**src/rtl/jtframe_mailbox_pkg.sv**
```systemverilog
// Shared constants for the CPU/MCU mailbox.
// Overflow policies and status bit positions.
package jtframe_mailbox_pkg;

   localparam int OVF_DROP      = 0;
   localparam int OVF_OVERWRITE = 1;

   localparam int ST_FULL  = 3;
   localparam int ST_EMPTY = 2;
   localparam int ST_OVF   = 1;
   localparam int ST_UNF   = 0;

endpackage

```
**src/rtl/jtframe_mailbox_fifo.sv**
```systemverilog
// One direction of the mailbox: circular FIFO with
// first-word fall-through head and sticky error flags.
module jtframe_mailbox_fifo
   import jtframe_mailbox_pkg::*;
#(
   parameter int DW       = 8,
   parameter int DEPTH    = 1,
   parameter int OVF_MODE = OVF_OVERWRITE,
   localparam int AW      = DEPTH > 1 ? $clog2(DEPTH) : 1,
   localparam int CW      = $clog2(DEPTH+1)
) (
   input  logic          clk,
   input  logic          rst_n,
   input  logic          cen,
   input  logic          push,
   input  logic [DW-1:0] din,
   input  logic          pop,
   input  logic          flush,
   input  logic          ovf_clr,
   input  logic          unf_clr,
   output logic [DW-1:0] head,
   output logic [CW-1:0] cnt,
   output logic          full,
   output logic          empty,
   output logic          ovf,
   output logic          unf
);

   logic [DW-1:0] mem [DEPTH];
   logic [AW-1:0] rd_ptr, wr_ptr;
   logic [DW-1:0] last;
   logic          do_wr, do_ovw, do_pop;
   logic          set_ovf, set_unf;

   // pointers stay at 0 for a single-entry FIFO
   function automatic logic [AW-1:0] inc(input logic [AW-1:0] p);
      return DEPTH == 1 ? '0 : p + AW'(1);
   endfunction

   function automatic logic [AW-1:0] dec(input logic [AW-1:0] p);
      return DEPTH == 1 ? '0 : p - AW'(1);
   endfunction

   assign full  = cnt == CW'(DEPTH);
   assign empty = cnt == '0;
   assign head  = empty ? last : mem[rd_ptr];

   always_comb begin
      do_pop  = pop & ~empty;
      do_wr   = push & (~full | pop);
      set_ovf = push & full & ~pop;
      do_ovw  = set_ovf & (OVF_MODE == OVF_OVERWRITE);
      set_unf = pop & empty & ~push;
   end

   always_ff @(posedge clk) begin
      if (rst_n && cen && !flush) begin
         if (do_wr)  mem[wr_ptr]      <= din;
         if (do_ovw) mem[dec(wr_ptr)] <= din;
      end
   end

   always_ff @(posedge clk) begin
      if (!rst_n) begin
         rd_ptr <= '0;
         wr_ptr <= '0;
         cnt    <= '0;
         last   <= '0;
         ovf    <= 1'b0;
         unf    <= 1'b0;
      end else if (cen) begin
         if (flush) begin
            rd_ptr <= '0;
            wr_ptr <= '0;
            cnt    <= '0;
         end else begin
            if (do_wr)  wr_ptr <= inc(wr_ptr);
            if (do_pop) begin
               rd_ptr <= inc(rd_ptr);
               last   <= mem[rd_ptr];
            end
            if (do_wr && !do_pop)
               cnt <= cnt + CW'(1);
            else if (do_pop && !do_wr)
               cnt <= cnt - CW'(1);
         end
         if (ovf_clr)
            ovf <= 1'b0;
         else if (set_ovf && !flush)
            ovf <= 1'b1;
         if (unf_clr)
            unf <= 1'b0;
         else if (set_unf && !flush)
            unf <= 1'b1;
      end
   end

endmodule

```
**src/rtl/jtframe_mailbox.sv**
```systemverilog
// Bidirectional CPU<->MCU mailbox. Each side's clear
// flushes its inbound FIFO and wipes the errors it caused.
module jtframe_mailbox
   import jtframe_mailbox_pkg::*;
#(
   parameter int DW       = 8,
   parameter int DEPTH    = 1,
   parameter int OVF_MODE = OVF_OVERWRITE,
   parameter int HIRQ_EN  = 1,
   localparam int CW      = $clog2(DEPTH+1)
) (
   input  logic          clk,
   input  logic          rst_n,
   input  logic          cen,
   input  logic          h_wr,
   input  logic [DW-1:0] h_din,
   input  logic          h_rd,
   output logic [DW-1:0] h_dout,
   input  logic          h_clr,
   input  logic          m_wr,
   input  logic [DW-1:0] m_din,
   input  logic          m_rd,
   output logic [DW-1:0] m_dout,
   input  logic          m_clr,
   output logic [CW-1:0] h2m_cnt,
   output logic [CW-1:0] m2h_cnt,
   output logic          m_irq,
   output logic          h_irq,
   output logic [3:0]    h_status,
   output logic [3:0]    m_status
);

   logic h2m_full, h2m_empty, h2m_ovf, h2m_unf;
   logic m2h_full, m2h_empty, m2h_ovf, m2h_unf;

   jtframe_mailbox_fifo #(
      .DW(DW), .DEPTH(DEPTH), .OVF_MODE(OVF_MODE)
   ) u_h2m (
      .clk     (clk),
      .rst_n   (rst_n),
      .cen     (cen),
      .push    (h_wr),
      .din     (h_din),
      .pop     (m_rd),
      .flush   (m_clr),
      .ovf_clr (h_clr),
      .unf_clr (m_clr),
      .head    (m_dout),
      .cnt     (h2m_cnt),
      .full    (h2m_full),
      .empty   (h2m_empty),
      .ovf     (h2m_ovf),
      .unf     (h2m_unf)
   );

   jtframe_mailbox_fifo #(
      .DW(DW), .DEPTH(DEPTH), .OVF_MODE(OVF_MODE)
   ) u_m2h (
      .clk     (clk),
      .rst_n   (rst_n),
      .cen     (cen),
      .push    (m_wr),
      .din     (m_din),
      .pop     (h_rd),
      .flush   (h_clr),
      .ovf_clr (m_clr),
      .unf_clr (h_clr),
      .head    (h_dout),
      .cnt     (m2h_cnt),
      .full    (m2h_full),
      .empty   (m2h_empty),
      .ovf     (m2h_ovf),
      .unf     (m2h_unf)
   );

   assign m_irq = ~h2m_empty;
   assign h_irq = (HIRQ_EN != 0) & ~m2h_empty;

   always_comb begin
      h_status           = '0;
      h_status[ST_FULL]  = h2m_full;
      h_status[ST_EMPTY] = m2h_empty;
      h_status[ST_OVF]   = h2m_ovf;
      h_status[ST_UNF]   = m2h_unf;
      m_status           = '0;
      m_status[ST_FULL]  = m2h_full;
      m_status[ST_EMPTY] = h2m_empty;
      m_status[ST_OVF]   = m2h_ovf;
      m_status[ST_UNF]   = h2m_unf;
   end

endmodule

```
**config.mk**
```make
export PLATFORM = asap7
export DESIGN_NAME = jtframe_mailbox
export DESIGN_NICKNAME = d
export VERILOG_FILES = /design/src/rtl/jtframe_mailbox_pkg.sv /design/src/rtl/jtframe_mailbox_fifo.sv /design/src/rtl/jtframe_mailbox.sv
export SDC_FILE = /design/constraint.sdc
export NUM_CORES = 1
export LEC_CHECK = 0
export ABC_AREA = 0
export BUFFER_PORTS_ARGS = -buffer_cell BUFx2_ASAP7_75t_R
export CELL_PAD_IN_SITES_DETAIL_PLACEMENT = 0
export CELL_PAD_IN_SITES_GLOBAL_PLACEMENT = 2
export CORE_ASPECT_RATIO = 0.6
export CORE_MARGIN = 0.75
export CORE_UTILIZATION = 30
export CORNER = WC
export DETAILED_ROUTE_END_ITERATION = 7
export PLACE_DENSITY_LB_ADDON = 0.08
export SKIP_LAST_GASP = 1
export SYNTH_ARGS = -nofsm -noshare
export SYNTH_HDL_FRONTEND = slang
export SYNTH_SLANG_ARGS = --single-unit
```
**constraint.sdc**
```tcl
# times in ps, capacitances in fF
create_clock -name clk -period 270 [get_ports clk]
set_input_delay 0 -clock clk [delete_from_list [all_inputs] [get_ports clk]]
set_output_delay 0 -clock clk [all_outputs]
set_load 0.5 [all_outputs]
```
# Word-level counts from Yosys, hierarchy flattened
# Memories as Yosys holds them, arrays and structs flattened.
# Cells that the tools add are included.
op_classes:
  n_addsub: 4
  mul: 0
  n_div: 0
  order_cmp: 0
  n_eq_ne: 0
  n_shift: 0
  muxes: 32
  bitwise_logic: 22
  n_reduce_logical: 33
op_table:
  columns: ["operator", "count"]
  rows:
  - ["$mux W8", 4]
  - ["$mux W1", 28]
  - ["$reduce_or A8 Y1", 2]
  - ["$and A1 B1 Y1", 12]
  - ["$reduce_and A2 Y1", 6]
  - ["$logic_and A1 B1 Y1", 11]
  - ["$not A1 Y1", 8]
  - ["$reduce_bool A2 Y1", 4]
  - ["$logic_not A1 Y1", 6]
  - ["$reduce_and A3 Y1", 2]
  - ["$reduce_bool A3 Y1", 2]
  - ["$add A1 B1 Y1 const B", 2]
  - ["$or A1 B1 Y1", 2]
  - ["$sub A1 B1 Y1 const B", 2]
totals:
  register_bits: 22
  latchBits: 0
  ramBits: 16
  romBits: 0
  in_bits: 25
  output_inout_bits: 28
  wordCells: 101
  n_memories: 2
mem_list:
  columns: ["memory", "words", "width", "rd", "rd_clocked_by_memory_dff", "wr", "line", "rtl"]
  rows:
  - ["u_h2m.mem", 1, 8, 1, 0, 1, "jtframe_mailbox_fifo.sv:29", "logic [DW-1:0] mem [DEPTH];"]
  - ["u_m2h.mem", 1, 8, 1, 0, 1, "jtframe_mailbox_fifo.sv:29", null]

# Depth between registers and ports, before layout
# Gate-level depths: netlist of the first run.
depth:
  ltp_word: 8
  ltp_mapped: 5
  ltp_nobuf: 3

# Modules after synthesis
# From an unflattened synthesis of the first run, not the netlist that was laid out.
unflattened:
  hier_cells: 244
  area_unflattened_um2: 29.802
by_module_without_submodules:
  columns: ["mod", "instances", "cells_each", "area_each_um2", "seq_area_each_um2"]
  rows:
  - ["jtframe_mailbox_fifo", 2, 117, 14.536, 5.540]
  - ["jtframe_mailbox", 1, 10, 0.729, 0.000]

# Least setup slack after synthesis of the first run
# Ideal clock, no wire load.
synth_timing:
  kind: "flip-flop to flip-flop"
  start: "reg u_m2h.cnt"
  end: "reg u_m2h.last[4], read port of u_m2h.mem"
  setup_time_ps: 8.1
  t_arrival_ps: 289.1
  required_time_ps: 261.9
  path_slack_ps: -27.2
  path_stages_with_launch: 6
  path_buffers: 3
  period_less_slack_ps: 297.2
  cell_sequence: "DFFHQNx1 > BUFx6f > BUFx12f > OR5x1 > OA211x2 > BUFx4f"
synth_between:
  elab_chain_cells: 2
synth_lines:
  columns: ["item", "line", "rtl"]
  rows:
  - ["start, declared", "jtframe_mailbox_fifo.sv:22", "output logic [CW-1:0] cnt,"]
  - ["start signal, assigned", "jtframe_mailbox_fifo.sv:83", "cnt <= cnt + CW'(1);"]
  - ["start signal, assigned", "jtframe_mailbox_fifo.sv:85", "cnt <= cnt - CW'(1);"]
  - ["$and A1 B1 Y1", "jtframe_mailbox_fifo.sv:49", "do_pop = pop & ~empty;"]
  - ["$reduce_and A3 Y1 (no source line)", null, null]
  - ["end, declared", "jtframe_mailbox_fifo.sv:31", "logic [DW-1:0] last;"]
# No other way between the ends.
# A chain may end at the register's enable or synchronous reset.

# Final worst setup path of the first run
layout_timing:
  start: "reg u_m2h.cnt"
  end: "out h_dout[2]"
layout_between:
  elab_chain_cells: 1
layout_lines:
  columns: ["item", "line", "rtl"]
  rows:
  - ["$mux W8", "jtframe_mailbox_fifo.sv:46", "assign head = empty ? last : mem[rd_ptr];"]
  - ["end, declared", "jtframe_mailbox.sv:18", "output logic [DW-1:0] h_dout,"]
# No other way between the ends.

==> results of run 1 <==
## through the flow
step	setup slack, ps	power [uW]
6_report	-53.63	303.8
2_1_floorplan	-27.18	201.9
5_1_grt	-67.75	315.6
4_1_cts	-55.11	305.0
3_5_place_dp	-1.539	214.7
3_3_place_gp	0.5397	214.8
## path summary, 6_finish.rpt
kind	start	endpoint	slack, ps	cells past startpoint
max	u_m2h.cnt	h_dout[2]	-54	5
min	h_rd	u_m2h.cnt	6	5
max reg2reg	u_h2m.cnt	u_h2m.last[5]	-48	5
min reg2reg	u_h2m.ovf	u_h2m.ovf	79	1
## cells in the final DEF (no fill, tap or decap), types with 2 or more instances in the layout
cell,instances
AND4x1,16
BUFx4,5
BUFx2,103
OR3x1,3
NAND2x1,11
AO21x1,23
OA21x2,17
AO21x2,2
NAND2x2,9
OA211x2,19
INVx1,41
INVx3,3
AOI21x1,2
INVx2,3
BUFx3,11
OR5x1,9
BUFx6f,5
OAI21x1,2
DFFHQNx1,38
## flip-flops by register name, summed over array words and instances, names as in the netlist
name / cells
u_h2m.last: 8
u_m2h.ovf: 1
u_m2h.cnt: 1
u_h2m.cnt: 1
u_m2h.last: 8
u_h2m.unf: 1
u_m2h.unf: 1
u_h2m.ovf: 1
u_m2h.mem: 8
u_h2m.mem: 8
## layout make-up
| class | count | area, sq um | area share |
|---|---|---|---|
| Timing Repair Buffer | 120 | 9.462 | 0.2499 |
| Tap cell | 56 | 1.633 | 0.04313 |
| Sequential cell | 38 | 11.08 | 0.2926 |
| Multi-Input combinational cell | 121 | 12.87 | 0.3400 |
| Clock inverter | 2 | 0.1458 | 0.003851 |
| Inverter | 45 | 2.041 | 0.05391 |
| Clock buffer | 6 | 0.6269 | 0.01656 |
## power by group
| group | total (uW) | switching [uW] | internal [uW] |
|---|---|---|---|
| registers | 153 | 3.74 | 150 |
| logic | 69.7 | 33.0 | 36.3 |
| clock network | 80.6 | 46.7 | 33.9 |
| total | 304 | 83.4 | 220 |
## tightest hold or removal path, stage by stage
cell     delay (ps)
BUFx2            19
BUFx2            29
OA21x2           31
OR3x1            22
NAND2x1          11
## routing by layer
layer | global-route usage | vias up | share of wire
M1 | - | 976 | -
M2 | 0.1926 | 1278 | 0.53
M3 | 0.1021 | 103 | 0.37
M4 | 0.02724 | 37 | 0.072
M5 | 0.01900 | 0 | 0.027
M6 | 0 | 0 | 0
M7 | 0 | - | 0
## cell families after synthesis
family	Yosys count	share of synthesized area
DFF	38	0.3810
AOI/OAI and AO/OA	66	0.2331
and+or+nand+nor	54	0.1885
buffers and inverters	87	0.1975
## timing repair
item,4_1_cts,5_1_grt
pin swaps,2,2
setup endpoints to repair,33,41
hold buffers,45,0
hold endpoints to repair,27,0
cloned,2,1
resized for setup,23,10
setup buffers,7,3
==> flow_metrics.env, run 1 <==
export IMPL_hold_violations=0
export IMPL_rsz0062_at_grt="true"
export IMPL_start_kind="flip-flop"
export IMPL_path_max_fanout=7
export IMPL_synth_seq_cells=38
export IMPL_arrival_ps=324
export IMPL_synth_top_area_frac=0.3810
export IMPL_grt_pass1_vias=2287
export IMPL_crit_required_ps=270
export IMPL_fin_cells=388
export IMPL_clk_path_buf_depth=2
export IMPL_cts_num_sinks=38
export IMPL_drtPass1Iterations=3
export IMPL_synthTopCellsByCount="INVx1 (42), DFFHQNx1 (38), BUFx2 (33)"
export IMPL_post_dp_cell_area_sq_um=31.83
export IMPL_coreArea_sq_um=95.94
export IMPL_cpMaxStageDelayCell="DFFHQNx1"
export IMPL_p_per_area_nw_per_um2=8023
export IMPL_clk_latency_ps=82
export IMPL_boundaryPins=53
export IMPL_dp_final_hpwl_um=480.7
export IMPL_die_area_sq_um=129.7
export IMPL_num_vias=2394
export IMPL_violations="negative setup slack"
export IMPL_setup_tns_ps=-1781
export IMPL_netlist_instances=245
export IMPL_outcome="finished with violations"
export IMPL_io_buffers=52
export IMPL_routed_wirelength_um=711
export IMPL_fp_row_count=28
export IMPL_drt_iter0_drc=96
export IMPL_ant_nets=0
export IMPL_syn_area_sq_um=29.09
export IMPL_diodes=0
export IMPL_synthMostInstantiatedCell="INVx1"
export IMPL_syn2layout_area_growth_pct=30.18
export IMPL_tritoncts="built"
export IMPL_worst_slack_ps=-53.63
export IMPL_setup_viol=41
export IMPL_die_w_um=14.21
export IMPL_crit_type="flip-flop to output pin"
export IMPL_vdd_drop_max_mv=2.242
export IMPL_cts_buffers_inserted=5
export IMPL_synth_cell_types=26
export IMPL_dp_cells=323
export IMPL_avgSynthCellArea_sq_um=0.1187
export IMPL_initial_core_util=0.3032
export IMPL_drv_cap=0
export IMPL_route_m3_wl_um=264
export IMPL_final_nets=356
export IMPL_drive_gt1_frac=0.5542
export IMPL_maxSlewHeadroom=0.6289
export IMPL_die_h_um=9.127
export IMPL_timing_final_crit_share=1.199
export IMPL_fillers=520
export IMPL_cp_top_family="buffers and inverters"
export IMPL_cts_root_buf="BUFx4"
export IMPL_crit_chain="BUFx6f -> BUFx12f -> NAND2x2 -> OA21x2 -> BUFx3"
export IMPL_cp_end_kind="output pin"
export IMPL_synth_area_top_cells="DFFHQNx1 (38%), BUFx2 (8.3%), OA211x2 (7.6%)"
export IMPL_min_path_type="input port to flip-flop"
export IMPL_overflow=0
export IMPL_stdcell_area_sq_um=37.86
export IMPL_wl_m4_um=51
export IMPL_yosys_most_used_dff="DFFHQNx1"
export IMPL_worst_clock_skew_ps=4.981
export IMPL_final_util=0.3947
export IMPL_p_leak_uw=0.5225
export IMPL_track_usage=0.06877
export IMPL_grt_pass1_wl_mm=1.098
export IMPL_yosysTopAreaCell="DFFHQNx1"
export IMPL_min_period_ps=323.6
export IMPL_drc=0
export IMPL_gp_congestion=0.5291
export IMPL_drt_m2_wl_um=375
export IMPL_grt_max_degree=18
export IMPL_tightest_slew_ps=118.7
export IMPL_clk_pin_slew_ps=38
export IMPL_synth_net_count=270
export IMPL_viasPerCell=6.170
export IMPL_worst_path_buf_inv=3
export IMPL_max_freq_mhz=3090
export IMPL_routedWlPerCell_um=1.832
export IMPL_ys_seq_area_frac=0.3810
export IMPL_cts_max_level=2
export IMPL_synth_async_reset_ratio=0
export IMPL_cp_slowest_stage_delay_ps=92
export IMPL_slew_violations=0
export IMPL_fin_hold_ws_ps=5.687
export IMPL_yosys_warnings=1
(Power assumes the default switching activity.)
==> run 2, diff against run 1 <==
--- a/config.mk
+++ b/config.mk
@@ -17,2 +17,3 @@
 export PLACE_DENSITY_LB_ADDON = 0.08
+export RECOVER_POWER = 50
 export SKIP_LAST_GASP = 1
==> constraint.sdc (replaced) <==
# times in ps, capacitances in fF
create_clock -name clk -period 270 [get_ports clk]
set_input_delay 40.5 -clock clk [delete_from_list [all_inputs] [get_ports clk]]
set_output_delay 40.5 -clock clk [all_outputs]
set_load 0.5 [all_outputs]
==> flow_metrics.env, run 2 (synthesis gave the netlist of run 1 again) <==
export IMPL_outcome="finished with violations"
export IMPL_violations="negative setup slack"
export IMPL_diodes=0
export IMPL_rsz0062_at_grt="true"
export IMPL_die_area_sq_um=129.7
export IMPL_io_buffers=52
export IMPL_routedWlPerCell_um=1.945
export IMPL_p_comb_frac=0.215
export IMPL_p_leak_uw=0.4997
export IMPL_timing_final_crit_share=1.339
export IMPL_fin_cells=345
export IMPL_arrival_ps=321
export IMPL_initial_core_util=0.3032
export IMPL_path_max_fanout=5
export IMPL_clk_path_buf_depth=2
export IMPL_fillers=522
export IMPL_clkPwrFrac=0.254
export IMPL_tritoncts="built"
export IMPL_final_nets=314
export IMPL_max_freq_mhz=2767
export IMPL_num_vias=2169
export IMPL_cts_root_buf="BUFx4"
export IMPL_power_switching_uw=76.40
export IMPL_min_path_type="input port to flip-flop"
export IMPL_worst_slack_ps=-91.41
export IMPL_dp_cells=327
export IMPL_grt_max_degree=19
export IMPL_cp_end_kind="output pin"
export IMPL_pwr_share_seq=0.530
export IMPL_drtPass1Iterations=4
export IMPL_vdd_drop_max_mv=2.171
export IMPL_worst_clock_skew_ps=4.458
export IMPL_drt_iter0_drc=31
export IMPL_die_h_um=9.127
export IMPL_cts_max_level=2
export IMPL_viasPerCell=6.287
export IMPL_coreArea_sq_um=95.94
export IMPL_crit_start="u_h2m.cnt"
export IMPL_p_per_area_nw_per_um2=8242
export IMPL_start_kind="flip-flop"
export IMPL_gp_congestion=0.5191
export IMPL_grt_pass1_vias=2080
export IMPL_crit_chain="BUFx6f -> NAND2x1 -> OA21x2 -> BUFx3"
export IMPL_worstHoldStart="m_din[4]"
export IMPL_syn2layout_area_growth_pct=20.95
export IMPL_drv_cap=0
export IMPL_tightest_slew_ps=120.7
export IMPL_overflow=0
export IMPL_dp_final_hpwl_um=484.8
export IMPL_cp_slowest_stage_delay_ps=112
export IMPL_cts_num_sinks=38
export IMPL_die_w_um=14.21
export IMPL_layout_common_cells="BUFx2 (50), INVx1 (41), DFFHQNx1 (38)"
export IMPL_clk_latency_ps=80
export IMPL_cts_buffers_inserted=5
export IMPL_slew_violations=0
export IMPL_hold_violations=0
export IMPL_setup_tns_ps=-2267
export IMPL_ant_nets=0
export IMPL_cpMaxStageDelayCell="DFFHQNx1"
export IMPL_routed_wirelength_um=671
export IMPL_r2r_start="u_h2m.cnt"
export IMPL_crit_required_ps=230
export IMPL_min_period_ps=361.4
export IMPL_drc=0
export IMPL_clk_pin_slew_ps=35
export IMPL_r2r_slack_ps=-66
export IMPL_setup_viol=42
export IMPL_drive_gt1_frac=0.4879
export IMPL_boundaryPins=53
export IMPL_final_common_cell="BUFx2"
export IMPL_maxSlewHeadroom=0.6229
export IMPL_fp_row_count=28
export IMPL_track_usage=0.06634
export IMPL_power_share_switching=0.2635
export IMPL_crit_type="flip-flop to output pin"
export IMPL_grt_pass1_wl_mm=1.049
export IMPL_p_int_uw=213.1
[run 2: path summary, 6_finish.rpt]
kind / end / cells past startpoint
min: u_m2h.mem[0][4] / 3
max reg2reg: u_h2m.ovf / 5
min reg2reg: u_m2h.mem[0][4] / 2
max: m_dout[5] / 4
[run 2: metal layers]
layer	wire length, um	GRT usage	vias to the layer above
M1	-	-	891
M2	351	0.1873	1135
M3	242	0.09284	102
M4	53	0.03068	41
M5	25	0.02029	0
M6	0	0	0
M7	0	0	-
[run 2: power groups by stage]
stage	combinational, uW	clock, uW	sequential, uW
after floorplan	43.4	0	158
after global placement	57.5	0	159
after detailed placement	57.4	0	159
after CTS	61.3	75.6	154
after global routing	66.4	80.0	154
final	62.5	73.7	154
[run 2: layout make-up]
type                    instances  area [sq um]  share of cell area
multi-input cells             121         12.99              0.3693
flip-flops and latches         38         11.08              0.3150
inverters                      45         2.056             0.05843
well taps                      56         1.633             0.04642
clock buffers                   7        0.6561             0.01865
repair buffers                 78         6.765              0.1923
[run 2: critical path: cells and delay by family, from the launching register on]
kind | cells | cell delay [ps]
flops | 1 | 112
buf+inv | 2 | 74
compound gates | 1 | 35
simple gates | 1 | 18
[run 2: metrics by stage]
| step | setup WS (ps) | hold WS [ps] | instance area [sq um] | total power, uW | utilization |
|---|---|---|---|---|---|
| floorplan | -27.18 | 64.05 | 29.19 | 201.9 | - |
| global placement | -5.937 | 80.65 | 32.41 | 216.3 | 0.3378 |
| detailed placement | -6.859 | 81.94 | 32.41 | 216.3 | 0.3378 |
| CTS | -93.16 | 5.913 | 34.34 | 290.7 | 0.3579 |
| global route | -106.1 | 3.499 | 35.18 | 300.6 | 0.3667 |
| finish | -91.41 | 7.135 | 35.18 | 290.0 | 0.3667 |
[run 2: repair_timing]
item                       CTS  global route
resized for setup           25            14
pin swaps                    3             5
hold buffers                 0             0
gates cloned                 3             0
setup buffers                5             5
setup endpoints to repair   40            46
==> run 3, diff against run 2 <==
CORE_UTILIZATION = 36   (was 30)
clock period = 430 ps   (was 270 ps; I/O delays follow)
==> flow_metrics.env, run 3 (synthesis gave the netlist of run 1 again) <==
export IMPL_seqCellArea_sq_um=11.10
export IMPL_cts_root_buf="BUFx4"
export IMPL_clk_pin_slew_ps=34
export IMPL_coreArea_sq_um=78.00
export IMPL_die_w_um=13.10
export IMPL_drt_iter0_drc=55
export IMPL_path_max_fanout=11
export IMPL_slew_violations=0
export IMPL_outcome="finished, final reports clean"
export IMPL_rsz0062_at_grt="false"
export IMPL_grt_pass1_vias=1864
export IMPL_setup_tns_ps=0
export IMPL_syn2layout_area_growth_pct=9.925
export IMPL_ctsHoldBuffers=0
export IMPL_cts_max_level=2
export IMPL_min_period_ps=406.2
export IMPL_tightest_slew_ps=121.4
export IMPL_drive_gt1_frac=0.4126
export IMPL_drtPass1Iterations=2
export IMPL_r2r_start="u_m2h.cnt"
export IMPL_start_kind="flip-flop"
export IMPL_p_per_area_nw_per_um2=5804
export IMPL_clk_path_buf_depth=2
export IMPL_diodes=0
export IMPL_routed_wirelength_um=598
export IMPL_overflow=0
export IMPL_die_area_sq_um=110.9
export IMPL_p_leak_uw=0.4171
export IMPL_die_h_um=8.462
export IMPL_crit_type="flip-flop to output pin"
export IMPL_vdd_drop_max_mv=1.630
export IMPL_fillers=439
export IMPL_drv_cap=0
export IMPL_initial_core_util=0.3729
export IMPL_track_usage=0.06881
export IMPL_drc=0
export IMPL_grt_max_degree=29
export IMPL_power_uw=185.6
export IMPL_crit_start="u_h2m.cnt"
export IMPL_multi_input_area_sq_um=12.20
export IMPL_cts_setup_buffers=0
export IMPL_final_common_cell="BUFx2"
export IMPL_timing_final_crit_share=0.9447
export IMPL_dp_final_hpwl_um=437.4
export IMPL_grt_pass1_wl_um=910
export IMPL_hold_violations=0
export IMPL_cts_num_sinks=38
export IMPL_io_buffers=52
export IMPL_viasPerCell=6.420
export IMPL_clk_latency_ps=78
export IMPL_min_path_type="input port to flip-flop"
export IMPL_crit_required_ps=366
export IMPL_boundaryPins=53
export IMPL_max_freq_mhz=2462
export IMPL_tritoncts="built"
export IMPL_worstHoldStart="m_din[7]"
export IMPL_setup_viol=0
export IMPL_num_vias=2048
export IMPL_final_nets=293
export IMPL_fp_row_count=25
export IMPL_routedWlPerCell_um=1.875
export IMPL_cts_buffers_inserted=5
export IMPL_ant_nets=0
export IMPL_maxSlewHeadroom=0.6208
export IMPL_gp_congestion=0.5227
export IMPL_cp_end_kind="output pin"
export IMPL_worst_clock_skew_ps=4.982
export IMPL_arrival_ps=342
export IMPL_layout_common_cells="BUFx2 (57), INVx1 (43), DFFHQNx1 (37)"
## run 3: cell types whose count changed in the layout (fill, tap and decap cells not counted), moves of 2 or more
| cell | delta |
|---|---|
| BUFx3 | -18 |
| BUFx6f | -10 |
| BUFx2 | +7 |
| INVx3 | -2 |
| INVx1 | +2 |
| NAND2x1 | +8 |
| NAND2x2 | -8 |
## run 3: cell type report
class	count	share of cell area
repair buffers	58	0.1350
inverters	45	0.06247
multi-input cells	120	0.3817
clock buffers	8	0.02827
flip-flops and latches	38	0.3470
well taps	50	0.04560
## run 3: worst paths after layout
kind	end	slack [ps]	depth (start not counted)
max	m_dout[0]	24	4
min	u_m2h.mem[0][7]	33	3
max reg2reg	u_m2h.last[4]	74	4
min reg2reg	u_h2m.ovf	80	1
## run 3: critical path, cell delays in order, from the launching register on
cell	delay [ps]
DFFHQNx2	133
BUFx2	54
NAND2x1	17
OA21x2	34
BUFx2	25
## run 3: report_power, final
group          switching [uW]  internal [uW]  leakage, uW
Sequential               2.40           94.1        0.104
Clock                    26.1           29.1       0.0153
Combinational            17.6           15.8        0.298
## run 3: timing repair
action | in CTS | in global routing
setup endpoints to repair | 0 | 8
resized for setup | 0 | 1
endpoints found under the hold margin | 0 | 0
## run 3: layer usage
metal / routed length (um) / vias to the layer above / track usage
M1: - / 849 / -
M2: 305 / 1050 / 0.1820
M3: 217 / 114 / 0.1037
M4: 54 / 35 / 0.03110
M5: 21 / 0 / 0.02225
M6: 0 / 0 / 0
M7: 0 / - / 0
## run 3: per-stage QoR
step,hold WS [ps],worst slack (ps),util,std cells,area [sq um]
floorplan,75.97,120.0,-,245,29.09
global placement,79.98,75.26,0.3993,311,31.14
detailed placement,80.38,74.02,0.3993,311,31.14
CTS,31.18,3.794,0.4108,319,32.05
global route,29.84,8.384,0.4099,319,31.97
finish,33.30,23.76,0.4099,319,31.97
